[src/rtl/fifo_pkg.sv]
// fifo_pkg: default FIFO geometry and pointer-width helper.
package fifo_pkg;
    localparam int DEF_WIDTH = 8;
    localparam int DEF_DEPTH = 16;
    function automatic int ptr_w(input int depth);
        return (depth > 1) ? $clog2(depth) : 1;
    endfunction
endpackage

[src/rtl/fifo_mem.sv]
// fifo_mem: simple dual-port storage, one write port and one registered read port, no reset.
module fifo_mem #(
    parameter int WIDTH = 8,
    parameter int DEPTH = 16,
    parameter int AW    = 4
) (
    input  logic             clk,
    input  logic             we,
    input  logic [AW-1:0]    waddr,
    input  logic [WIDTH-1:0] wdata,
    input  logic             re,
    input  logic [AW-1:0]    raddr,
    output logic [WIDTH-1:0] rdata
);
    logic [WIDTH-1:0] mem [DEPTH];
    always_ff @(posedge clk) begin
        if (we) mem[waddr] <= wdata;
        if (re) rdata <= mem[raddr];
    end
endmodule

[src/rtl/sync_fifo_param.sv]
// sync_fifo_param: single-clock FIFO with occupancy counter, status flags and sticky error flags.
module sync_fifo_param
    import fifo_pkg::*;
#(
    parameter int WIDTH    = DEF_WIDTH,
    parameter int DEPTH    = DEF_DEPTH,
    parameter int AF_LEVEL = DEPTH - 2,
    parameter int AE_LEVEL = 2
) (
    input  logic                     clk,
    input  logic                     reset_n,
    input  logic                     clr,
    input  logic                     w_en,
    input  logic [WIDTH-1:0]         data_in,
    input  logic                     r_en,
    output logic [WIDTH-1:0]         data_out,
    output logic                     data_valid,
    output logic [$clog2(DEPTH):0]   counter,
    output logic                     full,
    output logic                     empty,
    output logic                     almost_full,
    output logic                     almost_empty,
    output logic                     overflow,
    output logic                     underflow
);
    localparam int AW = ptr_w(DEPTH);
    localparam int CW = $clog2(DEPTH) + 1;
    localparam logic [CW-1:0] FULL_CNT = CW'(DEPTH);
    localparam logic [CW-1:0] AF_CNT   = CW'(AF_LEVEL);
    localparam logic [CW-1:0] AE_CNT   = CW'(AE_LEVEL);

    if (DEPTH < 2 || (DEPTH & (DEPTH - 1)) != 0) begin : g_bad_depth
        $error("sync_fifo_param: DEPTH must be a power of 2 and at least 2");
    end
    if (AF_LEVEL < 1 || AF_LEVEL > DEPTH) begin : g_bad_af
        $error("sync_fifo_param: AF_LEVEL out of range 1..DEPTH");
    end
    if (AE_LEVEL < 0 || AE_LEVEL > DEPTH - 1) begin : g_bad_ae
        $error("sync_fifo_param: AE_LEVEL out of range 0..DEPTH-1");
    end
    if (WIDTH < 1) begin : g_bad_width
        $error("sync_fifo_param: WIDTH must be at least 1");
    end

    logic [AW-1:0]    w_ptr, r_ptr;
    logic [WIDTH-1:0] mem_q;
    logic             wr_ok, rd_ok, out_live;

    assign full         = counter == FULL_CNT;
    assign empty        = counter == '0;
    assign almost_full  = counter >= AF_CNT;
    assign almost_empty = counter <= AE_CNT;
    assign wr_ok        = reset_n & ~clr & w_en & ~full;
    assign rd_ok        = reset_n & ~clr & r_en & ~empty;
    // Storage has no reset, so data_out reads as zero until the first read after reset.
    assign data_out     = out_live ? mem_q : '0;

    fifo_mem #(.WIDTH(WIDTH), .DEPTH(DEPTH), .AW(AW)) u_mem (
        .clk   (clk),
        .we    (wr_ok),
        .waddr (w_ptr),
        .wdata (data_in),
        .re    (rd_ok),
        .raddr (r_ptr),
        .rdata (mem_q)
    );

    always_ff @(posedge clk) begin
        if (!reset_n) begin
            w_ptr      <= '0;
            r_ptr      <= '0;
            counter    <= '0;
            data_valid <= 1'b0;
            overflow   <= 1'b0;
            underflow  <= 1'b0;
            out_live   <= 1'b0;
        end else if (clr) begin
            w_ptr      <= '0;
            r_ptr      <= '0;
            counter    <= '0;
            data_valid <= 1'b0;
            overflow   <= 1'b0;
            underflow  <= 1'b0;
        end else begin
            w_ptr      <= w_ptr + AW'(wr_ok);
            r_ptr      <= r_ptr + AW'(rd_ok);
            counter    <= counter + CW'(wr_ok) - CW'(rd_ok);
            data_valid <= rd_ok;
            overflow   <= overflow | (w_en & full);
            underflow  <= underflow | (r_en & empty);
            out_live   <= out_live | rd_ok;
        end
    end
endmodule

[config.mk]
export PLATFORM = asap7
export DESIGN_NAME = sync_fifo_param
export DESIGN_NICKNAME = d
export VERILOG_FILES = /design/src/rtl/fifo_pkg.sv /design/src/rtl/fifo_mem.sv /design/src/rtl/sync_fifo_param.sv
export SDC_FILE = /design/constraint.sdc
export NUM_CORES = 1
export LEC_CHECK = 0
export BUFFER_PORTS_ARGS = -buffer_cell BUFx4_ASAP7_75t_R
export CORE_MARGIN = 1.2
export CORE_UTILIZATION = 51
export CORNER = WC
export CTS_CLUSTER_DIAMETER = 40
export CTS_CLUSTER_SIZE = 12
export DETAILED_ROUTE_END_ITERATION = 6
export PLACE_DENSITY_LB_ADDON = 0.25
export SYNTH_ARGS = -nofsm -noshare
export SYNTH_HDL_FRONTEND = slang
export SYNTH_HIERARCHICAL = 1
export SYNTH_MINIMUM_KEEP_SIZE = 0
export SYNTH_SLANG_ARGS = --single-unit
[constraint.sdc]
# times in ps, capacitances in fF
create_clock -name clk -period 950 [get_ports clk]
set_clock_uncertainty 5 [all_clocks]
set_input_delay 47.5 -clock clk [delete_from_list [all_inputs] [get_ports clk]]
set_output_delay 47.5 -clock clk [all_outputs]
set_load 5 [all_outputs]
==> results.yml, run 1 <==
yosys:
  synth_comb_area_leader: "simple AND/OR/NAND/NOR gates"
  yosys.area_share.simple_pct: 24.8
  netlist_area_um2: 105
  avgSynthCellArea_um2: 0.127
  synth-seq-cells: 153
  synthXorXnorAreaFrac_pct: 1.09
  synth_top_cell_area_share_pct: 42.7
  synthCells: 822
  synth_area_leaders: "DFFHQNx1 43%, NAND2x1 13%, OA21x2 7.9%"
  synth-compound-area-share_pct: 22.2
  ys.warnings.count: 33
  yosysSeqAreaShare_pct: 42.7
  synth_fa_ha_area_share_pct: 0.195
  synthFlopType: "DFFHQNx1"
  synth_nets: 836
  yosysTopAreaCell: "DFFHQNx1"
  ys_async_sr_fraction_pct: 0
  synth_cell_types: 37
layout:
  diodes: 0
  fin_nets: 838
  num-fill-cells: 979
  multi_input_area_um2: 50.5
  syn2layout_area_growth_pct: 7.46
  regArea_um2: 44.6
  post_route_cells_drive_above_1_share_pct: 32.5
  final_core_util_pct: 56.1
route:
  wire_per_inst_um: 2.16
  detail_route.wirelength_um: 2030
  vias: 6815
  ant_nets: 0
  route.detailed.drc: 0
  vias_per_cell: 7.24
  dr.pass1.iters: 4
  drt-initial-drc-count: 189
hold_path:
  worstHoldStart: "data_in[7]"
  worstHoldPathType: "in2reg"
setup_path:
  cpMostUsedCell: "AND3x1"
  crit_slowest_cell: "AND3x1"
  crit_path_start: "counter[2]$_SDFF_PP0_"
  setup.worst_path.start_class: "flop"
  max_stage_delay_ps: 146
  cp.arrival_ps: 756
  endpoint_kind: "flop"
  reg2reg_from: "counter[2]$_SDFF_PP0_"
  crit_type: "reg2reg"
  path_cells: "NAND2x1 -> OR3x2 -> AND2x2 -> AND3x1 -> AND3x1 -> NOR2x1 -> AO21x1"
  required_ps: 1058
  cp_max_fo: 19
floorplanning:
  die_x_um: 16.7
  io_pins: 33
  core_area_um2: 200
  die_h_um: 16.7
  die_area_um2: 279
  rows: 52
  start_util_pct: 52.2
global_routing:
  grtUsagem3_pct: 18.4
  grt_use_m2_pct: 20.6
  overflow: 0
  grt_usage_pct: 8.95
  top_usage_layer: "M2"
  grt_max_degree: 86
  grt_pass1_wl_um: 3210
  m4_usage_pct: 2.11
  grt_pass1_vias: 6387
pwr:
  p_leak_uw: 1.51
  p_int_uw: 272
  cellPowerDensity_nw_per_um2: 3100
  switchingPower_uw: 74.7
  peakVddDrop_mv: 1.20
  switching_share_pct: 21.4
  p_clk_share_pct: 43.1
  comb_power_share_pct: 8.7
  power_frac_seq_pct: 48.2
clocking:
  clk_pin_slew_ps: 24
  root_buffer: "BUFx4"
  h-tree-depth: 4
  cts.sinks: 153
  max-clock-path-buffers: 2
  cts_tree: "built"
  numCtsBuffers: 17
  post_cts_resized: 0
  clk_latency_ps: 123
sta:
  worst_slack_ps: 302
  hold_violations: 0
  fin_tns_setup_ps: 0
  rsz0062_at_grt: "no"
  worst_pin_slew_ps: 264
  slew_viol_final: 0
  max_freq_mhz: 1540
  setup_violations: 0
  post-route-period-util_pct: 68.2
  finalCriticalPeriod_ps: 648
  slew_headroom_pct: 17.6
  holdWs_ps: 15.7
flow_run:
  maxCapViolCount: 0
outcome:
  run_status: "finished clean"
placement:
  globalplace.congestion: 0.550
  portBuffers: 32
  dp_hpwl_um: 1360
  pre_cts_slack_ps: 315
layer usage:
metal	vias to the layer above	routed length, µm
M6	0	0
M5	0	51
M3	312	1010
M7	-	0
M2	3741	836
M4	42	129
M1	2720	-
timing repair:
action	CTS	global route
setup buffers	0	0
hold buffers	14	0
endpoints found under the setup margin	0	0
endpoints found under the hold margin	134	0
critical path: cells and delay by family (launching register included):
family,cells,cell delay [ps]
AO/OA/AOI/OAI,1,40
AND/OR/NAND/NOR,6,475
flip-flops,1,112
cells by family after synthesis:
| logic type | count (synthesis) |
|---|---|
| xor gates and xnor gates | 7 |
| adders and majority gates | 1 |
| and+or+nand+nor | 284 |
| buffers and inverters | 152 |
| AOI/OAI and AO/OA | 225 |
| DFF | 153 |
synth_stat cells, drive strengths merged (2+ instances only):
master / n
AND2: 29
AND3: 11
AND4: 3
AND5: 2
AO21: 74
AO33: 7
AOI21: 2
BUF: 64
DFFHQN: 153
INV: 88
NAND2: 152
NOR2: 51
OA21: 81
OA211: 54
OAI21: 4
OR2: 2
OR3: 12
OR4: 11
OR5: 10
XNOR2: 7
state kept, by name, indices dropped and copies added (netlist names):
register,cells
data_valid,1
underflow,1
u_mem/mem,128
out_live,1
overflow,1
r_ptr,4
u_mem/rdata,8
counter,5
w_ptr,4
final cells by class:
cell class	instances	share of cell area (%)
timing repair buffer	47	3.92
tap	104	2.70
clock inverter	7	0.480
multi-input combinational	517	45.0
inverter	88	3.54
clock buffer	25	4.67
sequential	153	39.7
stage by stage:
step / total power [µW] / area (µm²) / std cells
2_1_floorplan: 202 / 105 / 822
3_3_place_gp: 202 / 106 / 895
3_5_place_dp: 202 / 106 / 895
4_1_cts: 350 / 112 / 941
5_1_grt: 356 / 112 / 941
6_report: 348 / 112 / 941
power by group through the flow:
stage	Combinational (µW)	Clock, µW	Sequential, µW
3_3_place_gp	29.2	0	173
2_1_floorplan	30.0	0	172
3_5_place_dp	29.5	0	173
4_1_cts	30.4	151	168
6_report	30.3	150	168
5_1_grt	31.8	156	168
cell usage in the layout (no fill, tap or decap), drive strengths merged, types with 2 or more instances in the layout:
cell and n:
XNOR2 7, OA211 54, AOI21 2, OR3 12, OA21 81, AND5 2
OR4 11, BUF 72, AND2 29, NAND2 152, AND3 11, AND4 3
AO21 74, OAI21 4, NOR2 51, OR2 2, OR5 10, DFFHQN 153
AO33 7, INV 95
final timing paths:
path,endpoint,slack (ps),cells past startpoint
setup / recovery,u_mem/mem[13][3]$_DFFE_PP_,302,7
hold / removal,u_mem/mem[1][7]$_DFFE_PP_,16,3
setup reg to reg,u_mem/mem[13][3]$_DFFE_PP_,302,7
hold reg to reg,u_mem/mem[2][7]$_DFFE_PP_,92,2
(Power assumes the default switching activity.)
==> inputs of run 2 (changes only) <==
--- a/config.mk
+++ b/config.mk
@@ -5,6 +5,7 @@
 export SDC_FILE = /design/constraint.sdc
 export NUM_CORES = 1
 export LEC_CHECK = 0
+export ABC_AREA = 1
 export BUFFER_PORTS_ARGS = -buffer_cell BUFx4_ASAP7_75t_R
 export CORE_MARGIN = 1.2
 export CORE_UTILIZATION = 51
==> constraint.sdc (replaced) <==
# times in ps, capacitances in fF
create_clock -name clk -period 660 [get_ports clk]
set_clock_uncertainty 5 [all_clocks]
set_input_delay 33 -clock clk [delete_from_list [all_inputs] [get_ports clk]]
set_output_delay 33 -clock clk [all_outputs]
set_load 5 [all_outputs]
==> run 2 against run 1 <==
  * Cell area increased by 14%
  * Power increased by 57%
  * First-iteration DRC count decreased by 50%
  * Highest routed layer unchanged
  * Maximum frequency increased by 9.8%
  * Cell count increased by 16%
  * Global-route usage decreased by 0.12 points
  * Synthesized area increased by 16%
  * Clock power increased by 70%
  * Via count increased by 7.5%
  * Setup slack got worse by 230 ps
  * Count of clock-buffer cells in the layout increased by 4
==> results.yml, run 2 <==
route:
  m2Wirelength_um: 954
  vias: 7326
  drt-initial-drc-count: 95
  dr.pass1.iters: 4
  vias_per_cell: 6.68
  detail_route.wirelength_um: 2240
  ant_nets: 0
  wl_m4_um: 167
  wire_per_inst_um: 2.04
  wl_m3_um: 1090
  route.detailed.drc: 0
yosys:
  synth_common_cells: "153 x DFFHQNx1, 124 x INVx1, 116 x NOR2x1"
  ys_async_sr_fraction_pct: 0
  ys.warnings.count: 33
  synth_area_leaders: "DFFHQNx1 37%, AOI21x1 9.8%, OAI21x1 9.0%"
  synth_nets: 954
  synth.most_common_cell: "DFFHQNx1"
  netlist_area_um2: 121
  yosysTopAreaCell: "DFFHQNx1"
  synthFlopType: "DFFHQNx1"
  synth_cell_types: 32
  avgSynthCellArea_um2: 0.129
  synthCells: 940
  yosysSeqAreaShare_pct: 36.9
  synth-seq-cells: 153
  synth_top_cell_area_share_pct: 36.9
pwr:
  p_clk_share_pct: 46.7
  power_frac_seq_pct: 44.3
  cellPowerDensity_nw_per_um2: 4250
  switching_share_pct: 21.5
  p_leak_uw: 1.70
  p_int_uw: 427
  comb_power_share_pct: 9.0
  switchingPower_uw: 118
  peakVddDrop_mv: 1.64
floorplanning:
  rows: 56
  core_area_um2: 232
  die_area_um2: 316
  die_x_um: 17.8
  start_util_pct: 52.1
  io_pins: 33
  die_h_um: 17.8
global_routing:
  grt_pass1_wl_um: 3540
  overflow: 0
  grt_pass1_vias: 6797
  grt_usage_pct: 8.83
  grt_max_degree: 37
layout:
  largest_reg_flops: 128
  fin_nets: 985
  syn2layout_area_growth_pct: 6.22
  diodes: 0
  num-fill-cells: 1218
  final_cell_mix: "153 x DFFHQNx1, 121 x INVx1, 116 x NOR2x1, 101 x AOI21x1, 97 x NAND2x1"
  largest_register: "u_mem/mem"
  layout_commonest_cell: "DFFHQNx1"
  post_route_cells_drive_above_1_share_pct: 17.7
  reg.largest.list: "u_mem/mem x128, u_mem/rdata x8, counter x5"
clocking:
  h-tree-depth: 4
  cts_tree: "built"
  numCtsBuffers: 17
  max-clock-path-buffers: 2
  root_buffer: "BUFx4"
  cts_setup_buffers: 0
  post_cts_resized: 0
  clk_latency_ps: 126
  cts.sinks: 153
  cts_hold_buf: 26
  clk_pin_slew_ps: 25
placement:
  portBuffers: 32
  globalplace.congestion: 0.543
  dp_hpwl_um: 1490
outcome:
  run_status: "finished clean"
setup_path:
  cp.arrival_ps: 695
  reg2reg_from: "counter[0]$_SDFF_PP0_"
  crit_type: "reg2reg"
  setup.worst_path.start_class: "flop"
  required_ps: 765
  endpoint_kind: "flop"
  crit_path_start: "counter[0]$_SDFF_PP0_"
  cp_max_fo: 16
sta:
  post-route-period-util_pct: 89.4
  hold_violations: 0
  setup_violations: 0
  rsz0062_at_grt: "no"
  holdWs_ps: 3.89
  slew_headroom_pct: 33.2
  finalCriticalPeriod_ps: 590
  worst_pin_slew_ps: 214
  max_freq_mhz: 1690
  fin_tns_setup_ps: 0
  slew_viol_final: 0
hold_path:
  worstHoldPathType: "in2reg"
  worstHoldStart: "clr"
flow_run:
  maxCapViolCount: 0
run 2: cell type report:
| class | count | area [µm²] | area share (%) |
|---|---|---|---|
| Multi-Input combinational cell | 581 | 59.8 | 46.6 |
| Clock inverter | 3 | 0.219 | 0.170 |
| Timing Repair Buffer | 84 | 7.51 | 5.85 |
| Tap cell | 112 | 3.27 | 2.55 |
| Inverter | 134 | 6.15 | 4.79 |
| Sequential cell | 153 | 44.6 | 34.8 |
| Clock buffer | 29 | 6.72 | 5.24 |
run 2: worst paths after layout:
| kind | slack [ps] | endpoint | cells after the start |
|---|---|---|---|
| worst max-delay path | 70 | u_mem/mem[3][0]$_DFFE_PP_ | 9 |
| worst min-delay path | 4 | counter[1]$_SDFF_PP0_ | 5 |
| worst max register to register | 70 | u_mem/mem[3][0]$_DFFE_PP_ | 9 |
| worst min register to register | 74 | u_mem/mem[2][7]$_DFFE_PP_ | 1 |
run 2: kinds of logic (layout without fill, tap and decap cells):
family / count (synthesis) / count (layout) / share of synthesized area (%)
buffers and inverters: 206 / 250 / 13.5
DFF: 153 / 153 / 36.9
adders and majority gates: 1 / 1 / 0.169
AOI/OAI and AO/OA: 294 / 294 / 27.1
xor gates and xnor gates: 1 / 1 / 0.133
and+or+nand+nor: 285 / 285 / 22.1
run 2: per-layer routing:
metal	up-vias	track usage, %	share of wire [%]
M7	-	0	0
M6	0	0	0
M5	0	1.59	1.4
M4	35	2.55	7.5
M3	284	17.6	48
M2	3974	21.2	43
M1	3033	-	-
run 2: worst max-delay path: stages, from the launching register on:
cell and delay, ps:
DFFHQNx1 110, NAND2x1 62, NOR2x2 42, AOI21x1 58, INVx1 32, OR3x2 65
OR3x1 45, BUFx2 78, NAND2x1 45, OAI21x1 23
run 2: metrics by stage:
stage	std cells	instance area (µm²)	total power, µW	setup WS [ps]	utilization, %
after floorplan	940	121	290	112	-
after global placement	1038	119	296	88.5	51.5
after detailed placement	1038	119	296	80.5	51.5
after CTS	1096	128	548	77.8	55.3
after global routing	1096	128	559	51.3	55.3
final	1096	128	546	69.8	55.3
run 2: power by group through the flow:
stage | Clock [µW] | Combinational (µW) | Sequential, µW
floorplan | 0 | 41.8 | 249
global placement | 0 | 46.5 | 249
detailed placement | 0 | 46.7 | 249
CTS | 257 | 49.0 | 242
global route | 264 | 52.1 | 243
finish | 255 | 48.9 | 242
==> inputs of run 3 (changes only) <==
==> constraint.sdc (replaced) <==
# times in ps, capacitances in fF
create_clock -name clk -period 630 [get_ports clk]
set_clock_uncertainty 5 [all_clocks]
set_input_delay 31.5 -clock clk [delete_from_list [all_inputs] [get_ports clk]]
set_output_delay 31.5 -clock clk [all_outputs]
set_load 5 [all_outputs]
==> run 3 against run 2 <==
  * Critical path depth unchanged
  * Core utilization decreased by 0.60 points
  * Sequential share of layout area increased by 0.38 points
  * Hold slack improved by 2.1 ps
  * Sequential power increased by 5%
  * Largest power group is now sequential cells
==> results.yml, run 3 (same netlist as run 2, synthesis figures left out) <==
layout:
  diodes: 0
  reg.largest.list: "u_mem/mem x128, u_mem/rdata x8, counter x5"
  post_route_cells_drive_above_1_share_pct: 18.0
  largest_reg_flops: 128
  instances_no_fill: 1100
  regArea_um2: 44.6
  largest_register: "u_mem/mem"
  num-fill-cells: 1224
  syn2layout_area_growth_pct: 5.06
  fin_nets: 989
  multi_input_area_um2: 59.8
  layout_commonest_cell: "DFFHQNx1"
  final_cell_mix: "153 x DFFHQNx1, 121 x INVx1, 116 x NOR2x1, 101 x AOI21x1, 97 x NAND2x1"
  final_core_util_pct: 54.7
setup_path:
  required_ps: 735
  setup.worst_path.start_class: "flop"
  cp_max_fo: 16
  crit_buf_inv: 2
  crit_type: "reg2reg"
  crit_slowest_cell: "DFFHQNx1"
  max_stage_delay_ps: 115
  cp_top_family: "simple AND/OR/NAND/NOR gates"
  path_cells: "NAND2x2 -> NOR2x2 -> AOI21x1 -> INVx1 -> OR3x2 -> OR3x1 -> BUFx2 -> NAND2x1 -> OAI21x1"
  cp.arrival_ps: 672
  endpoint_kind: "flop"
global_routing:
  grt_pass1_vias: 6620
  grt_max_degree: 53
  grt_pass1_wl_um: 3520
  overflow: 0
  grt_usage_pct: 8.76
placement:
  portBuffers: 32
  dp_cells: 1042
  dp_hpwl_um: 1510
  globalplace.congestion: 0.542
floorplanning:
  die_area_um2: 316
  core_area_um2: 232
  die_x_um: 17.8
  rows: 56
  die_h_um: 17.8
  start_util_pct: 52.1
  io_pins: 33
sta:
  slew_viol_final: 0
  worst_pin_slew_ps: 228
  hold_violations: 0
  fin_tns_setup_ps: 0
  post-route-period-util_pct: 90.1
  slew_headroom_pct: 28.8
  finalCriticalPeriod_ps: 567
  setup_violations: 0
  rsz0062_at_grt: "no"
  max_freq_mhz: 1760
  holdWs_ps: 5.96
clocking:
  cts_tree: "built"
  cts_hold_buf: 26
  clk_pin_slew_ps: 24
  max-clock-path-buffers: 2
  cts_setup_buffers: 0
  root_buffer: "BUFx4"
  cts.sinks: 153
  numCtsBuffers: 17
  clk_latency_ps: 124
  h-tree-depth: 4
  post_cts_resized: 0
route:
  wire_per_inst_um: 2.03
  detail_route.wirelength_um: 2240
  drt-initial-drc-count: 145
  ant_nets: 0
  vias_per_cell: 6.81
  vias: 7490
  dr.pass1.iters: 4
  route.detailed.drc: 0
pwr:
  cellPowerDensity_nw_per_um2: 4090
  p_leak_uw: 1.66
  peakVddDrop_mv: 2.11
  power_uw: 519
flow_run:
  maxCapViolCount: 0
hold_path:
  worstHoldPathType: "in2reg"
outcome:
  run_status: "finished clean"
-- run 3: final timing paths --
| check | from | to | slack, ps | cells after the start |
|---|---|---|---|---|
| worst min register to register | u_mem/mem[2][7]$_DFFE_PP_ | u_mem/mem[2][7]$_DFFE_PP_ | 74 | 1 |
| worst max-delay path | counter[2]$_SDFF_PP0_ | u_mem/mem[11][4]$_DFFE_PP_ | 63 | 9 |
| worst min-delay path | clr | counter[1]$_SDFF_PP0_ | 6 | 5 |
| worst max register to register | counter[2]$_SDFF_PP0_ | u_mem/mem[11][4]$_DFFE_PP_ | 63 | 9 |
-- run 3: worst min-delay path: stages --
cell    delay (ps)
BUFx2           20
BUFx4           31
INVx1           20
AND3x1          27
BUFx2           27
-- run 3: layout make-up --
class                      count  area share (%)
sequential                   153            35.2
inverter                     134            4.85
clock inverter                 3           0.172
tap                          112            2.57
multi-input combinational    581            47.1
clock buffer                  29            4.08
timing repair buffer          88            6.03
-- run 3: layer usage --
| layer | GRT usage, % | routed length, µm |
|---|---|---|
| M5 | 1.65 | 27 |
| M7 | 0 | 0 |
| M3 | 16.4 | 1040 |
| M2 | 22.5 | 1000 |
| M6 | 0 | 0 |
| M4 | 2.25 | 170 |
-- run 3: power breakdown --
| part | total [µW] | internal [µW] | leakage [µW] | switching [µW] |
|---|---|---|---|---|
| combinational | 51.2 | 21.9 | 1.10 | 28.3 |
| clock | 214 | 130 | 0.106 | 84.5 |
| sequential | 253 | 247 | 0.457 | 6.38 |
| total | 519 | 398 | 1.66 | 119 |
-- run 3: stage by stage --
stage	worst slack, ps	area [µm²]
3_5_place_dp	63.8	120
6_report	62.7	127
3_3_place_gp	65.4	120
4_1_cts	65.6	127
5_1_grt	38.1	127
2_1_floorplan	82.5	121
